File: config.mk
export PLATFORM = asap7
export DESIGN_NAME = stream_demux_router_flat
export DESIGN_NICKNAME = d
export VERILOG_FILES = /design/src/rtl/stream_demux_router_if.sv /design/src/rtl/stream_demux_router.sv /design/src/flat_wrapper.sv
export SDC_FILE = /design/constraint.sdc
export NUM_CORES = 1
export LEC_CHECK = 0
export BUFFER_PORTS_ARGS = -buffer_cell BUFx2_ASAP7_75t_R
export CAP_MARGIN = 40
export CORE_ASPECT_RATIO = 1.1
export CORE_MARGIN = 1
export CORE_UTILIZATION = 54
export CORNER = BC
export CTS_BUF_LIST = BUFx8_ASAP7_75t_R
export DETAILED_ROUTE_END_ITERATION = 7
export PLACE_DENSITY = 0.83
export SLEW_MARGIN = 20
export SYNTH_ARGS = -nofsm -noshare
export SYNTH_HDL_FRONTEND = slang
export SYNTH_SLANG_ARGS = --single-unit
File: constraint.sdc
# times in ps, capacitances in fF
create_clock -name clk -period 226 [get_ports clk]
set_input_delay 11.3 -clock clk [delete_from_list [all_inputs] [get_ports clk]]
set_output_delay 11.3 -clock clk [all_outputs]
set_load 3 [all_outputs]
File: src/rtl/stream_demux_router_if.sv
// Handshake bundle between a stream source, the demux router and its N_CH consumers.
// slave is the router's view; master is the view of whoever drives the stream and consumers.
interface stream_demux_router_if #(
  parameter int DATA_W = 4,
  parameter int N_CH   = 8,
  parameter int SEL_W  = 3,
  parameter int CNT_W  = 8
) ();
  logic                     en;
  logic                     mode;
  logic [DATA_W-1:0]        in_data;
  logic [SEL_W-1:0]         in_sel;
  logic                     in_valid;
  logic                     in_ready;
  logic [N_CH*DATA_W-1:0]   out_data;
  logic [N_CH-1:0]          out_valid;
  logic [N_CH-1:0]          out_ready;
  logic [CNT_W-1:0]         drop_cnt;

  modport slave (
    input  en, mode, in_data, in_sel, in_valid, out_ready,
    output in_ready, out_data, out_valid, drop_cnt
  );

  modport master (
    output en, mode, in_data, in_sel, in_valid, out_ready,
    input  in_ready, out_data, out_valid, drop_cnt
  );
endinterface

File: src/rtl/stream_demux_router.sv
// 1:N_CH valid/ready demux with broadcast, one-entry register per channel, 1-cycle latency.
// in_ready is combinational from out_ready/mode/en/in_sel; bad selects are sunk and counted.
module stream_demux_router #(
  parameter int DATA_W = 4,
  parameter int N_CH   = 8,
  parameter int SEL_W  = 3,
  parameter int CNT_W  = 8
) (
  input  logic                 clk,
  input  logic                 rst,
  stream_demux_router_if.slave bus
);

  logic [N_CH-1:0]              valid_q;
  logic [N_CH-1:0][DATA_W-1:0]  data_q;
  logic [CNT_W-1:0]             drop_q;

  logic [N_CH-1:0] free;
  logic [N_CH-1:0] sel_hit;
  logic            sel_ok;
  logic            ready;
  logic            acc;
  logic            drop;
  logic [N_CH-1:0] load;

  assign free = ~valid_q | bus.out_ready;

  // One-hot decode avoids indexing past N_CH when in_sel is out of range.
  always_comb begin
    sel_hit = '0;
    for (int i = 0; i < N_CH; i++) begin
      sel_hit[i] = (int'(bus.in_sel) == i);
    end
  end

  assign sel_ok = |sel_hit;

  always_comb begin
    ready = 1'b0;
    if (bus.en) begin
      if (bus.mode) begin
        ready = &free;
      end else if (sel_ok) begin
        ready = |(sel_hit & free);
      end else begin
        ready = 1'b1;
      end
    end
  end

  assign acc  = bus.in_valid & ready;
  assign drop = acc & ~bus.mode & ~sel_ok;

  always_comb begin
    load = '0;
    for (int i = 0; i < N_CH; i++) begin
      load[i] = acc & (bus.mode | sel_hit[i]);
    end
  end

  // A load takes priority over a drain on the same lane, giving full throughput.
  always_ff @(posedge clk) begin
    if (rst) begin
      valid_q <= '0;
      data_q  <= '0;
    end else begin
      for (int i = 0; i < N_CH; i++) begin
        if (load[i]) begin
          valid_q[i] <= 1'b1;
          data_q[i]  <= bus.in_data;
        end else if (valid_q[i] && bus.out_ready[i]) begin
          valid_q[i] <= 1'b0;
          data_q[i]  <= '0;
        end
      end
    end
  end

  always_ff @(posedge clk) begin
    if (rst) begin
      drop_q <= '0;
    end else if (drop && (drop_q != {CNT_W{1'b1}})) begin
      drop_q <= drop_q + CNT_W'(1);
    end
  end

  assign bus.in_ready  = ready;
  assign bus.out_valid = valid_q;
  assign bus.out_data  = data_q;
  assign bus.drop_cnt  = drop_q;

endmodule

File: src/flat_wrapper.sv
// flat-port wrapper written by rule: the top's interface ports become plain ports
module stream_demux_router_flat 
#(
  parameter int DATA_W = 4,
  parameter int N_CH   = 8,
  parameter int SEL_W  = 3,
  parameter int CNT_W  = 8
)
  (clk, rst, bus_en, bus_mode, bus_in_data, bus_in_sel, bus_in_valid, bus_out_ready, bus_in_ready, bus_out_data, bus_out_valid, bus_drop_cnt);
  stream_demux_router_if #(.DATA_W(DATA_W), .N_CH(N_CH), .SEL_W(SEL_W), .CNT_W(CNT_W)) bus_i ();
  input  logic clk;
  input  logic rst;
  input wire logic [$bits(bus_i.en)-1:0] bus_en;
  input wire logic [$bits(bus_i.mode)-1:0] bus_mode;
  input wire logic [$bits(bus_i.in_data)-1:0] bus_in_data;
  input wire logic [$bits(bus_i.in_sel)-1:0] bus_in_sel;
  input wire logic [$bits(bus_i.in_valid)-1:0] bus_in_valid;
  input wire logic [$bits(bus_i.out_ready)-1:0] bus_out_ready;
  output wire logic [$bits(bus_i.in_ready)-1:0] bus_in_ready;
  output wire logic [$bits(bus_i.out_data)-1:0] bus_out_data;
  output wire logic [$bits(bus_i.out_valid)-1:0] bus_out_valid;
  output wire logic [$bits(bus_i.drop_cnt)-1:0] bus_drop_cnt;
  assign bus_i.en = bus_en;
  assign bus_i.mode = bus_mode;
  assign bus_i.in_data = bus_in_data;
  assign bus_i.in_sel = bus_in_sel;
  assign bus_i.in_valid = bus_in_valid;
  assign bus_i.out_ready = bus_out_ready;
  assign bus_in_ready = bus_i.in_ready;
  assign bus_out_data = bus_i.out_data;
  assign bus_out_valid = bus_i.out_valid;
  assign bus_drop_cnt = bus_i.drop_cnt;
  stream_demux_router #(.DATA_W(DATA_W), .N_CH(N_CH), .SEL_W(SEL_W), .CNT_W(CNT_W)) u_core (.clk(clk), .rst(rst), .bus(bus_i));
endmodule
==> impl_metrics.xml, run 1 <==
<?xml version="1.0" encoding="UTF-8"?>
<metrics>
  <group name="critical_path">
    <metric name="ff2ff_path_depth" unit="">7</metric>
    <metric name="worst_setup_path_startpoint" unit="">u_core.bus.out_valid[1]$_SDFFE_PP0P_</metric>
    <metric name="critical_path.cell_chain" unit="">NOR2x1, OR4x1, AND4x1, AOI21x1, OA21x2, BUFx2</metric>
    <metric name="timing.critical_path.from_type" unit="">register</metric>
    <metric name="path_max_fanout" unit="">9</metric>
    <metric name="biggest_cell_delay_along_the_critical_path" unit="ps">41</metric>
    <metric name="cp.arrival" unit="ps">199</metric>
    <metric name="reg2reg_slack" unit="ps">32</metric>
    <metric name="worstPathRequired" unit="ps">215</metric>
    <metric name="reg2reg_to" unit="">u_core.bus.out_data[21]$_SDFFE_PP0P_</metric>
    <metric name="slowest_stage" unit="">AND4x1</metric>
    <metric name="path_class" unit="">reg2out</metric>
    <metric name="worst_setup_path_end_kind" unit="">output pin</metric>
    <metric name="rr_startpoint" unit="">u_core.bus.out_valid[1]$_SDFFE_PP0P_</metric>
  </group>
  <group name="global_routing">
    <metric name="first_pass_grt_wire_length" unit="µm">996</metric>
    <metric name="gr-usage-all-layers" unit="">0.08875</metric>
    <metric name="first_global_vias" unit="">2213</metric>
    <metric name="grt-ovfl-total" unit="">0</metric>
    <metric name="grt_max_degree" unit="">45</metric>
  </group>
  <group name="timing">
    <metric name="rsz0062_at_grt" unit="">false</metric>
    <metric name="worstMarginPinSlew" unit="ps">77.57</metric>
    <metric name="period_utilization" unit="">0.9289</metric>
    <metric name="finClkSkew" unit="ps">1.987</metric>
    <metric name="report.final.slew_viol_count" unit="">0</metric>
    <metric name="min_period" unit="ps">209.9</metric>
    <metric name="final_setup_vio_count" unit="">0</metric>
    <metric name="max_freq" unit="GHz">4.763</metric>
    <metric name="total_negative_setup_slack" unit="ps">0</metric>
    <metric name="hold_violations" unit="">0</metric>
    <metric name="worst_slew_margin_rel" unit="">0.7576</metric>
  </group>
  <group name="hold_path">
    <metric name="hold_end" unit="">u_core.bus.out_valid[6]$_SDFFE_PP0P_</metric>
    <metric name="hold_path_origin" unit="">bus_out_ready[6]</metric>
    <metric name="min_path_type" unit="">in2reg</metric>
    <metric name="worstHoldPathCells" unit="">3</metric>
  </group>
  <group name="synthesis">
    <metric name="synth_cell_type_count" unit="">20</metric>
    <metric name="syn-mean-instance-area" unit="µm²">0.1216</metric>
    <metric name="synth_seq_area_share" unit="">0.3947</metric>
    <metric name="post_synthesis_instance_area" unit="µm²">29.55</metric>
    <metric name="ys_seq_elements" unit="">40</metric>
    <metric name="synthesis.yosys.warnings" unit="">1</metric>
    <metric name="synthCells" unit="">243</metric>
  </group>
  <group name="clock_network">
    <metric name="tritoncts" unit="">built</metric>
    <metric name="cts_root_buffer" unit="">BUFx8</metric>
    <metric name="cts_hold_repair.buffers" unit="">0</metric>
    <metric name="ctsResizeCount" unit="">0</metric>
    <metric name="htreeDepth" unit="">2</metric>
    <metric name="clkTransAtPathRegs" unit="ps">13</metric>
    <metric name="tritoncts_sink_count" unit="">40</metric>
    <metric name="cts_max_path_buffers" unit="">2</metric>
    <metric name="postCtsSetupRepairBufs" unit="">0</metric>
    <metric name="tritoncts.num_buffers" unit="">5</metric>
    <metric name="worst_skew_pair.late_latency" unit="ps">36</metric>
  </group>
  <group name="finish">
    <metric name="final.fill_count" unit="">299</metric>
    <metric name="final_std_cells_w_o_fill" unit="">355</metric>
    <metric name="layout-drive-gt1-share" unit="">0.4147</metric>
    <metric name="antenna_cells_inserted" unit="">0</metric>
    <metric name="synthToLayoutAreaGrowth" unit="%">19.53</metric>
    <metric name="nNetsFinal" unit="">318</metric>
  </group>
  <group name="power">
    <metric name="power-per-cell-area" unit="nW/µm²">17260</metric>
    <metric name="peakVddDrop" unit="µV">3727</metric>
    <metric name="power_leakage" unit="nW">23.07</metric>
  </group>
  <group name="floorplanning">
    <metric name="core" unit="µm²">53.07</metric>
    <metric name="placement_rows" unit="">28</metric>
    <metric name="initial_cell_density_of_the_core" unit="">0.5569</metric>
    <metric name="boundaryPins" unit="">69</metric>
    <metric name="die_area" unit="µm²">88.34</metric>
    <metric name="fp.dieW" unit="µm">9.053</metric>
    <metric name="die_height" unit="µm">9.758</metric>
  </group>
  <group name="routing">
    <metric name="remaining_drc_errors" unit="">0</metric>
    <metric name="wirelength" unit="µm">627</metric>
    <metric name="drt_pre_antenna_iters" unit="">3</metric>
    <metric name="first_iter_violations" unit="">39</metric>
    <metric name="vias" unit="">2433</metric>
    <metric name="routed_wire_length_per_instance" unit="µm">1.766</metric>
    <metric name="ant_nets" unit="">0</metric>
    <metric name="vias_per_cell" unit="">6.854</metric>
  </group>
  <group name="placed_design">
    <metric name="dp_cells" unit="">347</metric>
    <metric name="buffer_ports.inserted" unit="">60</metric>
    <metric name="place.gp.congestion" unit="">0.5163</metric>
    <metric name="place_hpwl" unit="µm">456.9</metric>
  </group>
  <group name="run_status">
    <metric name="outcome" unit="">finished clean</metric>
  </group>
  <group name="run">
    <metric name="max_cap_violations" unit="">0</metric>
  </group>
</metrics>
==> flip-flops by register name, indices dropped and copies added (netlist names) <==
signal and flops:
u_core.bus.out_data 32, u_core.bus.out_valid 8
==> through the flow <==
stage | utilization | worst slack (ps) | hold WS [ps] | area, µm² | power [mW]
finish | 0.6657 | 16.06 | 1.834 | 35.33 | 0.6099
global route | 0.6657 | 10.93 | 2.170 | 35.33 | 0.6229
CTS | 0.6657 | 17.82 | 2.160 | 35.33 | 0.6114
detailed placement | 0.6442 | 30.85 | 40.60 | 34.19 | 0.4052
global placement | 0.6442 | 30.75 | 40.45 | 34.19 | 0.4046
floorplan | - | 45.17 | 24.52 | 29.86 | 0.3854
==> Yosys cell counts <==
| cell | instances | area [µm²] |
|---|---|---|
| AND2x2 | 4 | 0.3499 |
| AND4x1 | 2 | 0.2041 |
| AND5x1 | 32 | 3.732 |
| AO21x2 | 40 | 4.082 |
| AOI21x1 | 1 | 0.1166 |
| BUFx2 | 15 | 1.094 |
| BUFx3 | 3 | 0.2624 |
| BUFx6f | 4 | 0.5832 |
| DFFHQNx1 | 40 | 11.66 |
| INVx1 | 45 | 1.968 |
| INVx2 | 1 | 0.05832 |
| NAND2x1 | 18 | 1.575 |
| NAND2x2 | 1 | 0.1458 |
| NOR2x1 | 8 | 0.6998 |
| NOR3x1 | 1 | 0.1604 |
| OA21x2 | 9 | 0.9185 |
| OR3x1 | 2 | 0.1750 |
| OR4x1 | 10 | 1.021 |
| OR5x1 | 6 | 0.6998 |
| TIELOx1 | 1 | 0.04374 |
==> how the worst max path moves through the flow <==
| stage | cells past startpoint | endpoint | slack, ps |
|---|---|---|---|
| final | 6 | bus_in_ready | 16 |
| after global routing | 6 | bus_in_ready | 11 |
| after CTS | 6 | bus_in_ready | 18 |
| after detailed placement | 6 | u_core.bus.out_data[10]$_SDFFE_PP0P_ | 31 |
| after global placement | 6 | u_core.bus.out_data[19]$_SDFFE_PP0P_ | 31 |
| after floorplan | 7 | u_core.bus.out_valid[0]$_SDFFE_PP0P_ | 45 |
==> cell families after synthesis <==
family,count (synthesis),share of synthesized area
AOI/OAI and AO/OA,50,0.1732
and+or+nand+nor,84,0.2965
buffers and inverters,68,0.1342
other,1,0.001480
DFF,40,0.3947
==> cells in the final DEF (no fill, tap or decap) <==
cell / instances
AND2x2: 4
AND4x1: 2
AND5x1: 32
AO21x2: 40
AOI21x1: 1
BUFx2: 60
BUFx3: 3
BUFx8: 6
DFFHQNx1: 40
INVx1: 47
INVx2: 1
NAND2x1: 18
NAND2x2: 1
NOR2x1: 8
NOR3x1: 1
OA21x2: 9
OR3x1: 2
OR4x1: 10
OR5x1: 6
TIELOx1: 8
==> layer usage <==
layer	up-vias	routed length (µm)	track usage
M6	0	0	0
M2	1231	219	0.1982
M3	204	292	0.1621
M7	-	0	0
M4	46	75	0.03577
M5	0	40	0.04210
M1	952	-	-
==> cell type report <==
cell class	count	area (µm²)	area share
Multi-Input combinational cell	134	13.88	0.3929
Sequential cell	40	11.66	0.3302
Timing Repair Buffer	63	4.636	0.1312
Inverter	46	2.027	0.05737
Tap cell	56	1.633	0.04622
Clock buffer	6	1.050	0.02972
Tie cell	8	0.3499	0.009905
Clock inverter	2	0.08748	0.002476
==> power breakdown <==
part,internal (mW),switching [mW]
logic,0.0427,0.0655
clock network,0.122,0.0902
registers,0.285,0.00427
==> critical path: cells and delay by family, from the launching register on <==
| family | cells | cell delay (ps) |
|---|---|---|
| DFF | 1 | 40 |
| buffers and inverters | 1 | 16 |
| and+or+nand+nor | 3 | 72 |
| AOI/OAI and AO/OA | 2 | 33 |
(Power assumes the default switching activity.)
==> inputs of run 2 (changes only) <==
--- a/config.mk
+++ b/config.mk
@@ -9,11 +9,11 @@
 export CAP_MARGIN = 40
 export CORE_ASPECT_RATIO = 1.1
 export CORE_MARGIN = 1
-export CORE_UTILIZATION = 54
+export CORE_UTILIZATION = 49
 export CORNER = BC
 export CTS_BUF_LIST = BUFx8_ASAP7_75t_R
 export DETAILED_ROUTE_END_ITERATION = 7
-export PLACE_DENSITY = 0.83
+export PLACE_DENSITY = 0.8
 export SLEW_MARGIN = 20
 export SYNTH_ARGS = -nofsm -noshare
 export SYNTH_HDL_FRONTEND = slang
==> constraint.sdc (replaced) <==
# times in ps, capacitances in fF
create_clock -name clk -period 182 [get_ports clk]
set_input_delay 9.1 -clock clk [delete_from_list [all_inputs] [get_ports clk]]
set_output_delay 9.1 -clock clk [all_outputs]
set_load 3 [all_outputs]
==> run 2 against run 1 <==
The flow now finishes with violations (negative setup slack). Via count is 6.9% higher. Sequential share of layout area shrank 2.4 points. Wire length rose by 9.7%. Die area up 8.0%. Total power is 29% higher. Critical path type unchanged. Critical endpoint unchanged.
==> impl_metrics.xml, run 2 (synthesis results as in run 1) <==
<?xml version="1.0" encoding="UTF-8"?>
<metrics>
  <group name="run_status">
    <metric name="outcome" unit="">complete, but fails checks</metric>
    <metric name="failed_checks" unit="">negative setup slack</metric>
  </group>
  <group name="finish">
    <metric name="antenna_cells_inserted" unit="">0</metric>
    <metric name="layout-drive-gt1-share" unit="">0.4890</metric>
    <metric name="multi_input_comb_area" unit="µm²">14.38</metric>
    <metric name="finish.utilization" unit="">0.6618</metric>
    <metric name="regArea" unit="µm²">11.66</metric>
    <metric name="synthToLayoutAreaGrowth" unit="%">28.76</metric>
    <metric name="final_cell_mix" unit="">59 x BUFx2, 45 x INVx1, 40 x AO21x2, 40 x DFFHQNx1, 32 x AND5x1</metric>
    <metric name="final_common_cell" unit="">BUFx2</metric>
    <metric name="final.fill_count" unit="">309</metric>
    <metric name="largest_register_ffs" unit="">32</metric>
    <metric name="nNetsFinal" unit="">338</metric>
  </group>
  <group name="routing">
    <metric name="drt_pre_antenna_iters" unit="">3</metric>
    <metric name="routed_wire_length_per_instance" unit="µm">1.825</metric>
    <metric name="wirelength" unit="µm">688</metric>
    <metric name="topRoutingLayerUsed" unit="">M5</metric>
    <metric name="remaining_drc_errors" unit="">0</metric>
    <metric name="ant_nets" unit="">0</metric>
    <metric name="route.layer.m2.wl" unit="µm">228</metric>
    <metric name="detailroute.wirelength.m3" unit="µm">327</metric>
    <metric name="vias" unit="">2600</metric>
    <metric name="first_iter_violations" unit="">35</metric>
    <metric name="detail_route_m4_wl" unit="µm">97</metric>
    <metric name="vias_per_cell" unit="">6.897</metric>
  </group>
  <group name="run">
    <metric name="max_cap_violations" unit="">0</metric>
  </group>
  <group name="timing">
    <metric name="hold_violations" unit="">0</metric>
    <metric name="min_period" unit="ps">196.7</metric>
    <metric name="worstMarginPinSlew" unit="ps">68.87</metric>
    <metric name="max_freq" unit="GHz">5.084</metric>
    <metric name="report.final.slew_viol_count" unit="">0</metric>
    <metric name="period_utilization" unit="">1.081</metric>
    <metric name="post-route-worst-setup-slack" unit="ps">-14.70</metric>
    <metric name="rsz0062_at_grt" unit="">true</metric>
    <metric name="final_setup_vio_count" unit="">41</metric>
    <metric name="worst_slew_margin_rel" unit="">0.7848</metric>
    <metric name="finClkSkew" unit="ps">2.234</metric>
    <metric name="total_negative_setup_slack" unit="ps">-341.7</metric>
  </group>
  <group name="floorplanning">
    <metric name="core" unit="µm²">57.50</metric>
    <metric name="die_height" unit="µm">10.14</metric>
    <metric name="initial_cell_density_of_the_core" unit="">0.5139</metric>
    <metric name="die_area" unit="µm²">95.39</metric>
    <metric name="placement_rows" unit="">29</metric>
    <metric name="boundaryPins" unit="">69</metric>
    <metric name="fp.dieW" unit="µm">9.404</metric>
  </group>
  <group name="power">
    <metric name="peakVddDrop" unit="µV">6672</metric>
    <metric name="power_leakage" unit="nW">26.09</metric>
    <metric name="power-per-cell-area" unit="nW/µm²">20670</metric>
  </group>
  <group name="global_routing">
    <metric name="first_global_vias" unit="">2345</metric>
    <metric name="grt_max_degree" unit="">45</metric>
    <metric name="gr-usage-all-layers" unit="">0.08633</metric>
    <metric name="first_pass_grt_wire_length" unit="µm">1041</metric>
    <metric name="grt-ovfl-total" unit="">0</metric>
  </group>
  <group name="critical_path">
    <metric name="path_class" unit="">reg2out</metric>
    <metric name="worst_setup_path_end_kind" unit="">output pin</metric>
    <metric name="path_max_fanout" unit="">3</metric>
    <metric name="timing.critical_path.from_type" unit="">register</metric>
    <metric name="worstPathRequired" unit="ps">173</metric>
    <metric name="cp.arrival" unit="ps">188</metric>
  </group>
  <group name="clock_network">
    <metric name="worst_skew_pair.late_latency" unit="ps">37</metric>
    <metric name="cts_max_path_buffers" unit="">2</metric>
    <metric name="tritoncts" unit="">built</metric>
    <metric name="tritoncts.num_buffers" unit="">5</metric>
    <metric name="tritoncts_sink_count" unit="">40</metric>
    <metric name="cts_root_buffer" unit="">BUFx8</metric>
    <metric name="htreeDepth" unit="">2</metric>
    <metric name="cts_hold_repair.buffers" unit="">0</metric>
    <metric name="clkTransAtPathRegs" unit="ps">13</metric>
  </group>
  <group name="placed_design">
    <metric name="place_hpwl" unit="µm">485.8</metric>
    <metric name="place.gp.congestion" unit="">0.5093</metric>
    <metric name="buffer_ports.inserted" unit="">60</metric>
  </group>
  <group name="hold_path">
    <metric name="min_path_type" unit="">in2reg</metric>
  </group>
</metrics>
## run 2: cell types whose count changed in the layout (fill, tap and decap cells not counted), sizes merged
cell | before | now
BUF | 69 | 89
## run 2: critical path, cell delays in order, from the launching register on
cell      delay [ps]
DFFHQNx1          41
NOR2x1            15
OR4x1             26
AND4x2            15
BUFx3             13
AOI21x1            8
OA21x2            18
BUFx6f            13
## run 2: metal layers
layer  vias up  track usage
M4          39      0.03854
M7           -            0
M6           0            0
M1         992            -
M5           0      0.03379
M3         240       0.1732
M2        1329       0.1760
## run 2: layout make-up
cell class                 instances  area share
clock buffer                       6     0.02759
clock inverter                     2    0.003065
sequential                        40      0.3065
multi-input combinational        134      0.3778
tap                               58     0.04444
tie                                8    0.009195
timing repair buffer              83      0.1782
inverter                          46     0.05326
## run 2: metrics by stage
step	total power, mW	cell area (µm²)	hold slack [ps]	cells	worst slack [ps]
2_1_floorplan	0.4786	29.86	22.32	250	1.166
3_3_place_gp	0.5130	35.33	38.09	360	-12.57
3_5_place_dp	0.5137	35.33	38.26	360	-13.93
4_1_cts	0.7820	37.62	1.186	374	-12.23
5_1_grt	0.8018	38.05	0.4126	377	-19.90
6_report	0.7867	38.05	0.7413	377	-14.70
## run 2: report_power, final
group / leakage (nW) / total, mW / internal, mW / switching [mW]
sequential: 6.57 / 0.359 / 0.354 / 0.00535
combinational: 18.5 / 0.159 / 0.0706 / 0.0880
clock: 0.978 / 0.269 / 0.152 / 0.116
## run 2: path summary, 6_finish.rpt
path / from / endpoint / slack [ps] / cells past startpoint
max: u_core.bus.out_valid[6]$_SDFFE_PP0P_ / bus_in_ready / -15 / 7
min: bus_out_ready[6] / u_core.bus.out_valid[6]$_SDFFE_PP0P_ / 0.7 / 3
max reg2reg: u_core.bus.out_valid[6]$_SDFFE_PP0P_ / u_core.bus.out_data[20]$_SDFFE_PP0P_ / -11 / 7
min reg2reg: u_core.bus.out_valid[2]$_SDFFE_PP0P_ / u_core.bus.out_valid[2]$_SDFFE_PP0P_ / 56 / 2
## run 2: repair_timing
item / in CTS / in global routing
gates cloned: 0 / 2
setup buffers: 6 / 1
setup endpoints to repair: 41 / 41
resized for setup: 13 / 8
pin swaps: 18 / 3
==> inputs of run 3 (changes only) <==
--- a/config.mk
+++ b/config.mk
@@ -11,7 +11,7 @@
 export CORE_MARGIN = 1
 export CORE_UTILIZATION = 49
 export CORNER = BC
-export CTS_BUF_LIST = BUFx8_ASAP7_75t_R
+export CTS_BUF_LIST = BUFx4_ASAP7_75t_R
 export DETAILED_ROUTE_END_ITERATION = 7
 export PLACE_DENSITY = 0.8
 export SLEW_MARGIN = 20
==> run 3 against run 2 <==
The flow still finishes with violations (negative setup slack). Highest routed layer unchanged. Combinational power hardly changed. Sequential share of layout area is 0.071 points higher. Hold slack better by 3.1 ps. Worst setup slack worse by 6.4 ps. Global-route usage is 0.18 points higher. Register-to-register slack hardly changed. First-iteration DRC count is 31% higher. Critical path depth stayed put. Wire length is 0.29% lower.
==> impl_metrics.xml, run 3 (synthesis results as in run 1) <==
<?xml version="1.0" encoding="UTF-8"?>
<metrics>
  <group name="clock_network">
    <metric name="cts_max_path_buffers" unit="">2</metric>
    <metric name="cts_root_buffer" unit="">BUFx4</metric>
    <metric name="clkTransAtPathRegs" unit="ps">18</metric>
    <metric name="htreeDepth" unit="">2</metric>
    <metric name="tritoncts_sink_count" unit="">40</metric>
    <metric name="worst_skew_pair.late_latency" unit="ps">42</metric>
    <metric name="tritoncts.num_buffers" unit="">5</metric>
    <metric name="tritoncts" unit="">built</metric>
  </group>
  <group name="critical_path">
    <metric name="ff2ff_path_depth" unit="">7</metric>
    <metric name="path_class" unit="">reg2out</metric>
    <metric name="crit_buf_inv" unit="">2</metric>
    <metric name="worst_setup_path_end_kind" unit="">output pin</metric>
    <metric name="worst_setup_path_startpoint" unit="">u_core.bus.out_valid[2]$_SDFFE_PP0P_</metric>
    <metric name="critical_path.cell_chain" unit="">NOR2x1, OR4x1, AND4x2, BUFx3, AOI21x1, OA21x2, BUFx6f</metric>
    <metric name="critical-path-top-delay-family" unit="">simple AND/OR/NAND/NOR gates</metric>
    <metric name="timing.critical_path.from_type" unit="">register</metric>
    <metric name="reg2reg_slack" unit="ps">-12</metric>
    <metric name="rr_startpoint" unit="">u_core.bus.out_valid[1]$_SDFFE_PP0P_</metric>
    <metric name="reg2reg_to" unit="">u_core.bus.out_data[20]$_SDFFE_PP0P_</metric>
    <metric name="worstSetupEndpoint" unit="">bus_in_ready</metric>
    <metric name="slowest_stage" unit="">DFFHQNx1</metric>
    <metric name="path_max_fanout" unit="">3</metric>
    <metric name="biggest_cell_delay_along_the_critical_path" unit="ps">42</metric>
    <metric name="logic_depth_of_the_worst_setup_path_including_buffers" unit="">7</metric>
    <metric name="worstPathRequired" unit="ps">173</metric>
    <metric name="cp.arrival" unit="ps">194</metric>
  </group>
  <group name="finish">
    <metric name="final.fill_count" unit="">308</metric>
    <metric name="final_common_cell" unit="">BUFx2</metric>
    <metric name="final_cell_mix" unit="">66 x BUFx2, 45 x INVx1, 40 x AO21x2, 40 x DFFHQNx1, 32 x AND5x1</metric>
    <metric name="layout-drive-gt1-share" unit="">0.5015</metric>
    <metric name="largest_register_ffs" unit="">32</metric>
    <metric name="final_std_cells_w_o_fill" unit="">383</metric>
    <metric name="finish.utilization" unit="">0.6602</metric>
    <metric name="nNetsFinal" unit="">344</metric>
    <metric name="antenna_cells_inserted" unit="">0</metric>
    <metric name="synthToLayoutAreaGrowth" unit="%">28.46</metric>
  </group>
  <group name="global_routing">
    <metric name="grt_max_degree" unit="">45</metric>
    <metric name="first_pass_grt_wire_length" unit="µm">1065</metric>
    <metric name="first_global_vias" unit="">2380</metric>
    <metric name="gr-usage-all-layers" unit="">0.08809</metric>
    <metric name="grt-ovfl-total" unit="">0</metric>
  </group>
  <group name="routing">
    <metric name="routed_wire_length_per_instance" unit="µm">1.791</metric>
    <metric name="vias" unit="">2553</metric>
    <metric name="first_iter_violations" unit="">46</metric>
    <metric name="remaining_drc_errors" unit="">0</metric>
    <metric name="drt_pre_antenna_iters" unit="">4</metric>
    <metric name="ant_nets" unit="">0</metric>
    <metric name="wirelength" unit="µm">686</metric>
    <metric name="vias_per_cell" unit="">6.666</metric>
  </group>
  <group name="hold_path">
    <metric name="min_path_type" unit="">in2reg</metric>
  </group>
  <group name="timing">
    <metric name="worstMarginPinSlew" unit="ps">83.70</metric>
    <metric name="max_freq" unit="GHz">4.924</metric>
    <metric name="min_period" unit="ps">203.1</metric>
    <metric name="report.final.slew_viol_count" unit="">0</metric>
    <metric name="final_setup_vio_count" unit="">37</metric>
    <metric name="hold_violations" unit="">0</metric>
    <metric name="post-route-worst-setup-slack" unit="ps">-21.10</metric>
    <metric name="worst_slew_margin_rel" unit="">0.7384</metric>
    <metric name="period_utilization" unit="">1.116</metric>
    <metric name="total_negative_setup_slack" unit="ps">-377.2</metric>
    <metric name="rsz0062_at_grt" unit="">true</metric>
    <metric name="finClkSkew" unit="ps">2.307</metric>
  </group>
  <group name="placed_design">
    <metric name="place.gp.congestion" unit="">0.5093</metric>
    <metric name="buffer_ports.inserted" unit="">60</metric>
    <metric name="dp_cells" unit="">360</metric>
    <metric name="place_hpwl" unit="µm">485.8</metric>
    <metric name="dp_worst_setup_slack" unit="ps">-13.93</metric>
  </group>
  <group name="power">
    <metric name="power_leakage" unit="nW">25.74</metric>
    <metric name="share_clk_of_total_power" unit="">0.262</metric>
    <metric name="peakVddDrop" unit="µV">5229</metric>
    <metric name="p_sw_frac" unit="">0.2951</metric>
    <metric name="power_total" unit="mW">0.7029</metric>
    <metric name="power-per-cell-area" unit="nW/µm²">18510</metric>
    <metric name="comb_power_share" unit="">0.229</metric>
    <metric name="cell_internal_pwr" unit="mW">0.4955</metric>
    <metric name="seq_power_share" unit="">0.508</metric>
    <metric name="total_switching_power" unit="mW">0.2074</metric>
  </group>
  <group name="floorplanning">
    <metric name="core" unit="µm²">57.50</metric>
    <metric name="die_area" unit="µm²">95.39</metric>
    <metric name="fp.dieW" unit="µm">9.404</metric>
    <metric name="initial_cell_density_of_the_core" unit="">0.5139</metric>
    <metric name="placement_rows" unit="">29</metric>
    <metric name="boundaryPins" unit="">69</metric>
    <metric name="die_height" unit="µm">10.14</metric>
  </group>
  <group name="run_status">
    <metric name="outcome" unit="">complete, but fails checks</metric>
    <metric name="failed_checks" unit="">negative setup slack</metric>
  </group>
  <group name="run">
    <metric name="max_cap_violations" unit="">0</metric>
  </group>
</metrics>
## run 3: worst min-delay path by stage
stage                      from                                   end  slack, ps  cells past startpoint
3_5_place_dp   bus_out_ready[3]  u_core.bus.out_valid[3]$_SDFFE_PP0P_         38                      3
4_1_cts          bus_in_data[3]  u_core.bus.out_data[19]$_SDFFE_PP0P_          5                      3
3_3_place_gp   bus_out_ready[2]  u_core.bus.out_valid[2]$_SDFFE_PP0P_         38                      3
5_1_grt          bus_in_data[3]  u_core.bus.out_data[19]$_SDFFE_PP0P_          3                      3
6_report       bus_out_ready[5]  u_core.bus.out_valid[5]$_SDFFE_PP0P_          4                      4
2_1_floorplan  bus_out_ready[7]  u_core.bus.out_valid[7]$_SDFFE_PP0P_         22                      2
## run 3: layout make-up
| class | instances | area [µm²] | share of cell area |
|---|---|---|---|
| Clock inverter | 3 | 0.1750 | 0.004608 |
| Timing Repair Buffer | 89 | 7.115 | 0.1874 |
| Inverter | 46 | 2.027 | 0.05338 |
| Clock buffer | 5 | 0.5103 | 0.01344 |
| Sequential cell | 40 | 11.66 | 0.3072 |
| Tie cell | 8 | 0.3499 | 0.009217 |
| Tap cell | 58 | 1.691 | 0.04455 |
| Multi-Input combinational cell | 134 | 14.43 | 0.3802 |
## run 3: metal layers
metal,routed length [µm],vias to the layer above,global-route usage
M1,-,1004,-
M2,230,1306,0.1776
M3,330,202,0.1789
M4,90,41,0.03811
M5,35,0,0.03516
M6,0,0,0
M7,0,-,0
## run 3: power by group through the flow
| stage | clock (mW) | sequential, mW | combinational [mW] |
|---|---|---|---|
| floorplan | 0 | 0.369 | 0.109 |
| global placement | 0 | 0.370 | 0.143 |
| detailed placement | 0 | 0.370 | 0.144 |
| CTS | 0.184 | 0.357 | 0.158 |
| global route | 0.193 | 0.357 | 0.167 |
| finish | 0.184 | 0.357 | 0.161 |
## run 3: what timing repair did
item | 4_1_cts | 5_1_grt
gates resized for setup | 15 | 3
pin swaps | 13 | 4
setup buffers | 6 | 1
endpoints found under the setup margin | 41 | 41
endpoints found under the hold margin | 5 | 0
hold buffers | 5 | 0
gates cloned | 1 | 2
## run 3: worst min-delay path, delay by kind of cell
kind / cells / cell delay [ps]
AOI/OAI and AO/OA: 1 / 16
buffers and inverters: 2 / 25
and+or+nand+nor: 1 / 8
## run 3: through the flow
stage	area, µm²	hold WS [ps]
global placement	35.33	38.09
detailed placement	35.33	38.26
floorplan	29.86	22.32
global route	37.97	3.286
CTS	37.62	4.556
finish	37.97	3.814
